===== config.mk =====
export PLATFORM = ihp-sg13g2
export DESIGN_NAME = gate_op_scheduler
export DESIGN_NICKNAME = d
export VERILOG_FILES = /design/src/rtl/gate_op_scheduler.sv
export SDC_FILE = /design/constraint.sdc
export NUM_CORES = 1
export LEC_CHECK = 0
export BUFFER_PORTS_ARGS = -buffer_cell sg13g2_buf_2
export CAP_MARGIN = 0
export CELL_PAD_IN_SITES_DETAIL_PLACEMENT = 1
export CELL_PAD_IN_SITES_GLOBAL_PLACEMENT = 1
export CORE_UTILIZATION = 36
export CTS_CLUSTER_SIZE = 8
export DETAILED_ROUTE_END_ITERATION = 6
export PLACE_DENSITY_LB_ADDON = 0.1
export SLEW_MARGIN = 20
export SYNTH_ARGS = -nofsm -noshare
export SYNTH_HDL_FRONTEND = slang
export SYNTH_SLANG_ARGS = --single-unit

===== constraint.sdc =====
create_clock -name clk -period 1 [get_ports clk]
set_input_delay 0.1 -clock clk [delete_from_list [all_inputs] [get_ports clk]]
set_output_delay 0.1 -clock clk [all_outputs]
set_load 0.005 [all_outputs]

===== src/rtl/gate_op_scheduler.sv =====
// gate_op_scheduler: round-robin front end that shares one bitwise logic unit
// (AND/NAND/OR/NOR/XOR/XNOR/NOT a/NOT b) among NREQ requesters. Each accepted
// op is latched, evaluated once, and held on the response port until consumed.
module gate_op_scheduler #(
    parameter int NREQ  = 4,
    parameter int WIDTH = 8,
    parameter int IDW   = 3
) (
    input  logic                  clk,
    input  logic                  rst_n,
    input  logic [NREQ-1:0]       req_valid,
    output logic [NREQ-1:0]       req_ready,
    input  logic [3*NREQ-1:0]     req_op,
    input  logic [WIDTH*NREQ-1:0] req_a,
    input  logic [WIDTH*NREQ-1:0] req_b,
    output logic                  rsp_valid,
    input  logic                  rsp_ready,
    output logic [IDW-1:0]        rsp_id,
    output logic [WIDTH-1:0]      rsp_data,
    output logic                  busy,
    output logic [15:0]           op_count
);

    typedef enum logic [1:0] {
        S_IDLE = 2'd0,
        S_EXEC = 2'd1,
        S_RESP = 2'd2
    } state_t;

    state_t           state_q,    state_d;
    logic [IDW-1:0]   rr_ptr_q,   rr_ptr_d;
    logic [2:0]       op_q,       op_d;
    logic [WIDTH-1:0] a_q,        a_d;
    logic [WIDTH-1:0] b_q,        b_d;
    logic [IDW-1:0]   id_q,       id_d;
    logic [WIDTH-1:0] rsp_data_q, rsp_data_d;
    logic [15:0]      op_count_q, op_count_d;

    logic [NREQ-1:0]  rot_valid;
    logic [NREQ-1:0]  rot_pick;
    logic [NREQ-1:0]  grant;
    logic [IDW-1:0]   grant_idx;
    logic [2:0]       grant_op;
    logic [WIDTH-1:0] grant_a;
    logic [WIDTH-1:0] grant_b;

    // The shared bitwise logic unit.
    function automatic logic [WIDTH-1:0] gate_eval(input logic [2:0] op,
                                                   input logic [WIDTH-1:0] a,
                                                   input logic [WIDTH-1:0] b);
        case (op)
            3'd0:    return a & b;
            3'd1:    return ~(a & b);
            3'd2:    return a | b;
            3'd3:    return ~(a | b);
            3'd4:    return a ^ b;
            3'd5:    return ~(a ^ b);
            3'd6:    return ~a;
            default: return ~b;
        endcase
    endfunction

    // Round-robin pick: rotate valids so rr_ptr sits at bit 0, take the lowest
    // set bit, rotate the one-hot back, then mux out the winner's fields.
    always_comb begin
        // NOTE: every combinational output gets a default before any branch;
        // a path that leaves a variable unassigned would infer a latch.
        rot_valid = NREQ'({req_valid, req_valid} >> rr_ptr_q);
        rot_pick  = '0;
        for (int k = NREQ - 1; k >= 0; k--) begin
            if (rot_valid[k]) rot_pick = NREQ'(1) << k;
        end
        grant     = NREQ'(({rot_pick, rot_pick} << rr_ptr_q) >> NREQ);
        grant_idx = '0;
        grant_op  = '0;
        grant_a   = '0;
        grant_b   = '0;
        for (int i = 0; i < NREQ; i++) begin
            if (grant[i]) begin
                grant_idx = IDW'(i);
                grant_op  = req_op[3*i +: 3];
                grant_a   = req_a[WIDTH*i +: WIDTH];
                grant_b   = req_b[WIDTH*i +: WIDTH];
            end
        end
        // Grants are only offered in IDLE and never while reset is asserted.
        req_ready = (rst_n && state_q == S_IDLE) ? grant : '0;
    end

    // Sequencer next-state: accept in IDLE, evaluate in EXEC, hold in RESP.
    always_comb begin
        state_d    = state_q;
        rr_ptr_d   = rr_ptr_q;
        op_d       = op_q;
        a_d        = a_q;
        b_d        = b_q;
        id_d       = id_q;
        rsp_data_d = rsp_data_q;
        op_count_d = op_count_q;
        case (state_q)
            S_IDLE: begin
                if (|req_ready) begin
                    op_d     = grant_op;
                    a_d      = grant_a;
                    b_d      = grant_b;
                    id_d     = grant_idx;
                    rr_ptr_d = (grant_idx == IDW'(NREQ - 1)) ? '0 : grant_idx + 1'b1;
                    state_d  = S_EXEC;
                end
            end
            S_EXEC: begin
                rsp_data_d = gate_eval(op_q, a_q, b_q);
                state_d    = S_RESP;
            end
            S_RESP: begin
                if (rsp_ready) begin
                    op_count_d = (op_count_q == 16'hFFFF) ? op_count_q : op_count_q + 16'd1;
                    state_d    = S_IDLE;
                end
            end
            default: state_d = S_IDLE;
        endcase
    end

    // State registers with synchronous active-low reset; reset drops any in-flight op.
    always_ff @(posedge clk) begin
        // NOTE: sequential state uses non-blocking assignments so every flop
        // samples its pre-edge inputs regardless of statement order.
        if (!rst_n) begin
            state_q    <= S_IDLE;
            rr_ptr_q   <= '0;
            op_q       <= '0;
            a_q        <= '0;
            b_q        <= '0;
            id_q       <= '0;
            rsp_data_q <= '0;
            op_count_q <= '0;
        end else begin
            state_q    <= state_d;
            rr_ptr_q   <= rr_ptr_d;
            op_q       <= op_d;
            a_q        <= a_d;
            b_q        <= b_d;
            id_q       <= id_d;
            rsp_data_q <= rsp_data_d;
            op_count_q <= op_count_d;
        end
    end

    assign rsp_valid = (state_q == S_RESP);
    assign rsp_id    = id_q;
    assign rsp_data  = rsp_data_q;
    assign busy      = (state_q != S_IDLE);
    assign op_count  = op_count_q;

endmodule

==> results of run 1 <==
how the worst min path moves through the flow:
stage	cells after the start	end	slack, ns	startpoint
floorplan	2	state_q[1]	0.24	rsp_ready
global placement	2	rsp_data[3]	0.28	rsp_data[3]
finish	3	state_q[1]	0.09	rsp_ready
global route	3	state_q[1]	0.08	rsp_ready
CTS	3	state_q[1]	0.07	rsp_ready
detailed placement	2	rsp_data[0]	0.29	rsp_data[0]
through the flow:
| step | hold WS (ns) | utilization [%] | worst slack, ns | TNS (ns) | power [mW] |
|---|---|---|---|---|---|
| detailed placement | 0.291 | 49.6 | -0.192 | -4.59 | 4.34 |
| finish | 0.0884 | 53.8 | -0.223 | -5.94 | 5.32 |
| CTS | 0.0728 | 53.3 | -0.220 | -4.81 | 5.30 |
| floorplan | 0.240 | - | -0.0801 | -0.284 | 3.76 |
| global route | 0.0836 | 53.8 | -0.321 | -10.15 | 5.59 |
| global placement | 0.284 | 49.6 | -0.136 | -3.15 | 4.28 |
kinds of logic after synthesis:
group,count (synthesis)
AND/OR/NAND/NOR,206
buffers and inverters,65
XOR/XNOR,12
AO/OA/AOI/OAI,168
flip-flops,49
other,2
cells in the mapped netlist:
| library cell | count | area, µm² |
|---|---|---|
| o21ai_1 | 85 | 771 |
| nor2_1 | 52 | 377 |
| a21oi_1 | 49 | 445 |
| dfrbpq_1 | 49 | 2400 |
| nand2_1 | 35 | 254 |
| buf_1 | 34 | 247 |
| nand3_1 | 23 | 209 |
| and3_1 | 21 | 267 |
| a22oi_1 | 19 | 206 |
| buf_2 | 17 | 154 |
| nor2b_1 | 15 | 136 |
| inv_1 | 14 | 76.2 |
| nand2b_1 | 12 | 109 |
| nand4_1 | 11 | 120 |
| a21o_1 | 10 | 127 |
| nor3_1 | 8 | 72.6 |
| or2_1 | 8 | 72.6 |
| xnor2_1 | 8 | 116 |
| and2_1 | 7 | 63.5 |
| nor4_1 | 7 | 76.2 |
| a221oi_1 | 4 | 58.1 |
| xor2_1 | 4 | 58.1 |
| nand3b_1 | 3 | 38.1 |
| nor4_2 | 2 | 43.5 |
| a21oi_2 | 1 | 14.5 |
| nand2_2 | 1 | 10.9 |
| or2_2 | 1 | 10.9 |
| tiehi | 1 | 7.26 |
| tielo | 1 | 7.26 |
sequential cells by signal, indices dropped and copies added, names as in the netlist:
signal / count
op_count: 16
a_q: 8
b_q: 8
rsp_data: 8
op_q: 3
rr_ptr_q: 2
rsp_id: 2
state_q: 2
layout make-up:
| type | instances | area (µm²) | share of cell area [%] |
|---|---|---|---|
| Multi-Input combinational cell | 386 | 3840 | 40.1 |
| Timing Repair Buffer | 270 | 2700 | 28.2 |
| Sequential cell | 49 | 2420 | 25.3 |
| Tie cell | 50 | 363 | 3.79 |
| Clock buffer | 9 | 131 | 1.37 |
| Inverter | 14 | 79.8 | 0.834 |
| Clock inverter | 7 | 38.1 | 0.398 |
worst max-delay path, cell delays in order, from the launching register on:
cell      delay, ns
dfrbpq_2       0.22
buf_1          0.07
a21o_1         0.11
a221oi_1       0.13
buf_2          0.14
nor2b_2        0.12
buf_2          0.09
repair_timing:
action,in CTS,in global routing
setup endpoints to repair,51,51
pin swaps,33,21
resized for setup,59,13
setup buffers,21,10
cloned,0,0
where the power goes:
| group | total (mW) | switching (mW) | internal, mW |
|---|---|---|---|
| Combinational | 1.49 | 0.748 | 0.743 |
| Sequential | 2.99 | 0.117 | 2.87 |
| Clock | 0.841 | 0.486 | 0.354 |
routing by layer:
layer | part of all wire (%) | vias up | track usage (%)
Metal4 | 1.6 | 0 | 0
Metal1 | - | 2305 | -
Metal3 | 44 | 61 | 14.8
Metal2 | 54 | 2053 | 23.1
Metal5 | 0 | - | 0
==> qor.yml, run 1 <==
critPathLaunchType: "flop"
clk_pin_slew_ns: 0.06
timing.final.crit_period_ns: 1.22
ys_types: 29
finalCritPeriodShare_pct: 122
drtPass1Iterations: 4
status: "complete, but fails checks"
layout-drive-gt1-share_pct: 30.2
route.metal4.wl_um: 320
leakage_nw: 478
ys_ff_latch: 49
grt-ovfl-total: 0
fin_cells: 785
synth-simple-area-share_pct: 28.4
taps: 0
fmax_ghz: 0.818
path_class: "reg2out"
cts_tree: "done"
tightest_slew_ns: 0.214
netlist_area_um2: 6550
final_common_cell: "buf_2"
critPathMaxFanout: 6
wl_um: 20000
ir_drop_uv: 5590
r2r_setup_slack_ns: -0.22
syn_to_final_growth_pct: 46.1
violations: "setup timing"
synthCells: 502
clock_sinks: 49
die_height_um: 170
pin_count: 116
routed_via_density: 5.63
maxSlewHeadroom_pct: 91.5
avgSynthCellArea_um2: 13.0
reg2reg_to: "b_q[6]"
wirelength_metal2_um: 10900
powerDensity_nw_per_um2: 556
vias: 4419
diodes: 0
die_w_um: 170
setup_viol_count_final: 47
numPortBuffers: 114
synth_comb_area_leader: "simple AND/OR/NAND/NOR gates"
finalNetCount: 863
drv_fanout: 0
ys_seq_area_share_pct: 36.7
maxCapViolations: 0
hpwl_um: 15800
synth-xor-area-share_pct: 2.66
cp-end-kind: "output port"
gp_congestion: 0.580
track_usage_pct: 9.24
rsz0062_at_grt: "yes"
clk_latency_ns: 0.24
crit_path_end: "req_ready[1]"
synth_mux_area_share_pct: 0
r2r_cells: 8
final_antenna_net_count: 0
dr_wl_metal3_um: 8870
grt_max_degree: 9
drc: 0
r2r_start: "rr_ptr_q[1]"
drv_slew: 0
arrival_ns: 1.12
root_buffer: "buf_4"
hold_class: "in2reg"
setup_ws_ns: -0.223
htreeDepth: 3
die_area_um2: 28900
final_cell_mix: "buf_2, buf_1, o21ai_1"
synth_compound_area_share_pct: 24.8
rows: 35
cts_hold_buf: 0
grt_pass1_wl_um: 30800
core_area_um2: 17800
drt-initial-drc-count: 201
crit_required_ns: 0.90
final_cell_area_um2: 9570
routedWlPerCell_um: 25.5
dp.cells: 742
placed_area_um2: 8830
hold_viol: 0
antenna_found_initial: 0
fillers: 1372
finalClockSkew_ns: 0.0107
cts_max_path_buffers: 2
timing.critical_path.from: "rr_ptr_q[1]"
yosys_warnings: 1
grt_pass1_vias: 4735
cts_buffers: 9
start_util_pct: 36.8
Power figures use the tool's default switching activity.
==> run 2: changes to the inputs <==
--- a/config.mk
+++ b/config.mk
@@ -5,6 +5,7 @@
 export SDC_FILE = /design/constraint.sdc
 export NUM_CORES = 1
 export LEC_CHECK = 0
+export ABC_CLOCK_PERIOD_IN_PS = 1000
 export BUFFER_PORTS_ARGS = -buffer_cell sg13g2_buf_2
 export CAP_MARGIN = 0
 export CELL_PAD_IN_SITES_DETAIL_PLACEMENT = 1
@@ -13,6 +14,7 @@
 export CTS_CLUSTER_SIZE = 8
 export DETAILED_ROUTE_END_ITERATION = 6
 export PLACE_DENSITY_LB_ADDON = 0.1
+export REMOVE_ABC_BUFFERS = 1
 export SLEW_MARGIN = 20
 export SYNTH_ARGS = -nofsm -noshare
 export SYNTH_HDL_FRONTEND = slang
==> qor.yml, run 2 (synthesis gave the netlist of run 1 again) <==
core_area_um2: 17800  # unchanged
vias: 4377  # -0.95%
routedWlPerCell_um: 26.0  # +1.7%
antenna_found_initial: 0  # unchanged
maxCapViolations: 0  # unchanged
finalPower_mw: 5.53  # +4.0%
root_buffer: "buf_4"
drv_slew: 0  # unchanged
drc: 0  # unchanged
hold_class: "in2reg"
fillers: 1313  # -4.3%
rows: 35  # unchanged
grt_max_degree: 9  # unchanged
grt-ovfl-total: 0  # unchanged
fmax_ghz: 0.831  # +1.7%
placed_area_um2: 8920  # +1.0%
cp-end-kind: "flop"
clkPwrFrac_pct: 14.9  # -0.9 points
setup_ws_ns: -0.203  # +0.0201 ns
crit_required_ns: 1.11  # +0.21 ns
hold_viol: 0  # unchanged
crit_chain: "nand4_1 > buf_2 > nor4_2 > buf_2 > nand4_1 > xor2_1 > nor2_1"
numPortBuffers: 114  # unchanged
clk_pin_slew_ns: 0.05  # about the same
track_usage_pct: 9.06  # -0.18 points
setup_viol_count_final: 48  # +2.1%
syn_to_final_growth_pct: 52.1
drtPass1Iterations: 5  # +1
htreeDepth: 3  # unchanged
taps: 0  # unchanged
clock_sinks: 49  # unchanged
routed.top_layer: "Metal4"
fin_util_pct: 56.0  # +2.2 points
finalCritPeriodShare_pct: 120  # -2.0 points
drt-initial-drc-count: 227  # +13%
powerDensity_nw_per_um2: 555  # about the same
tightest_slew_ns: 0.230  # +0.0159 ns
route.metal4.wl_um: 206  # -36%
cts_buffers: 9  # unchanged
cts_tree: "done"
final_cell_mix: "buf_2, o21ai_1, buf_1"
leakage_nw: 469  # -1.9%
final_cell_area_um2: 9960  # +4.1%
finalNetCount: 862  # -0.12%
final_common_cell: "buf_2"
path_class: "reg2reg"
wl_um: 20400  # +1.6%
timing.final.crit_period_ns: 1.20  # -0.0201 ns
die_w_um: 170  # unchanged
gp_congestion: 0.581  # +0.12%
p_int_mw: 4.14  # +4.4%
diodes: 0  # unchanged
cts_max_path_buffers: 2  # unchanged
status: "complete, but fails checks"
finalClockSkew_ns: 0.00768  # -0.00306 ns
die_height_um: 170  # unchanged
largest_reg_flops: 16  # unchanged
maxSlewHeadroom_pct: 90.8  # -0.63 points
routed_via_density: 5.58  # -0.82%
critPathSlowestCell: "dfrbpq_2"
combPwrFrac_pct: 30.9  # +2.9 points
holdWs_ns: 0.170  # +0.0817 ns
dp.cells: 742  # unchanged
clk_latency_ns: 0.23  # about the same
p_sw_mw: 1.39  # +2.9%
critPathLaunchType: "flop"
pin_count: 116  # unchanged
critPathMaxStageDelay_ns: 0.21  # about the same
grt_pass1_vias: 4719  # -0.34%
final_antenna_net_count: 0  # unchanged
arrival_ns: 1.31  # +0.19 ns
layout-drive-gt1-share_pct: 34.6  # +4.4 points
rsz0062_at_grt: "yes"
drv_fanout: 0  # unchanged
p_seq_share_pct: 54.2  # -1.9 points
fin_cells: 784  # -0.13%
die_area_um2: 28900  # unchanged
critPathMaxFanout: 3  # -3
p_sw_share_pct: 25.1  # -0.28 points
violations: "setup timing"
grt_pass1_wl_um: 30200  # -2.1%
start_util_pct: 36.8  # unchanged
dr_wl_metal3_um: 8830  # -0.43%
ir_drop_uv: 7660  # +37%
wirelength_metal2_um: 11300  # +4.3%
hpwl_um: 15600  # -0.78%
==> run 2: cell count changes in the layout (fill, tap and decap cells not counted), sizes merged <==
cell  before  now
buf      279  278
==> run 2: per-stage QoR <==
step	setup WS, ns	setup TNS, ns
floorplan	-0.558	-15.00
global placement	-0.129	-2.78
detailed placement	-0.152	-4.32
CTS	-0.159	-3.75
global route	-0.293	-8.76
finish	-0.203	-4.89
==> run 2: final cells by class <==
type / instances / area (µm²) / area share, %
inverter: 14 / 81.6 / 0.820
multi-input combinational: 386 / 3890 / 39.0
clock buffer: 9 / 131 / 1.31
timing repair buffer: 269 / 3040 / 30.6
tie: 50 / 363 / 3.64
clock inverter: 7 / 38.1 / 0.382
sequential: 49 / 2420 / 24.3
==> run 2: worst paths after layout <==
check,from,end,slack [ns],depth (start not counted)
min reg2reg,rsp_data[1],rsp_data[1],0.30,2
max reg2reg,op_count[2],op_count[12],-0.20,7
max,op_count[2],op_count[12],-0.20,7
min,req_op[0],op_q[0],0.17,4
==> run 2: critical path: cells and delay by family (launching register included) <==
family,cells,cell delay [ns]
AND/OR/NAND/NOR,4,0.50
XOR/XNOR,1,0.13
flip-flops,1,0.21
buffers and inverters,2,0.25
==> run 2: what timing repair did <==
action / CTS / global route
setup buffers: 18 / 13
resized for setup: 50 / 61
pin swaps: 36 / 73
endpoints found under the setup margin: 51 / 53
hold buffers: 0 / 0
==> run 2: routing by layer <==
layer	vias up	track usage (%)
Metal1	2306	-
Metal2	2017	22.7
Metal3	54	14.4
Metal4	0	0.0791
Metal5	-	0
==> run 2: power groups by stage <==
stage          sequential, mW  clock (mW)  combinational, mW
6_report                 3.00       0.822               1.71
2_1_floorplan            3.01           0              0.618
3_5_place_dp             3.02           0               1.37
3_3_place_gp             3.00           0               1.31
4_1_cts                  2.99       0.848               1.47
5_1_grt                  3.01       0.921               1.86
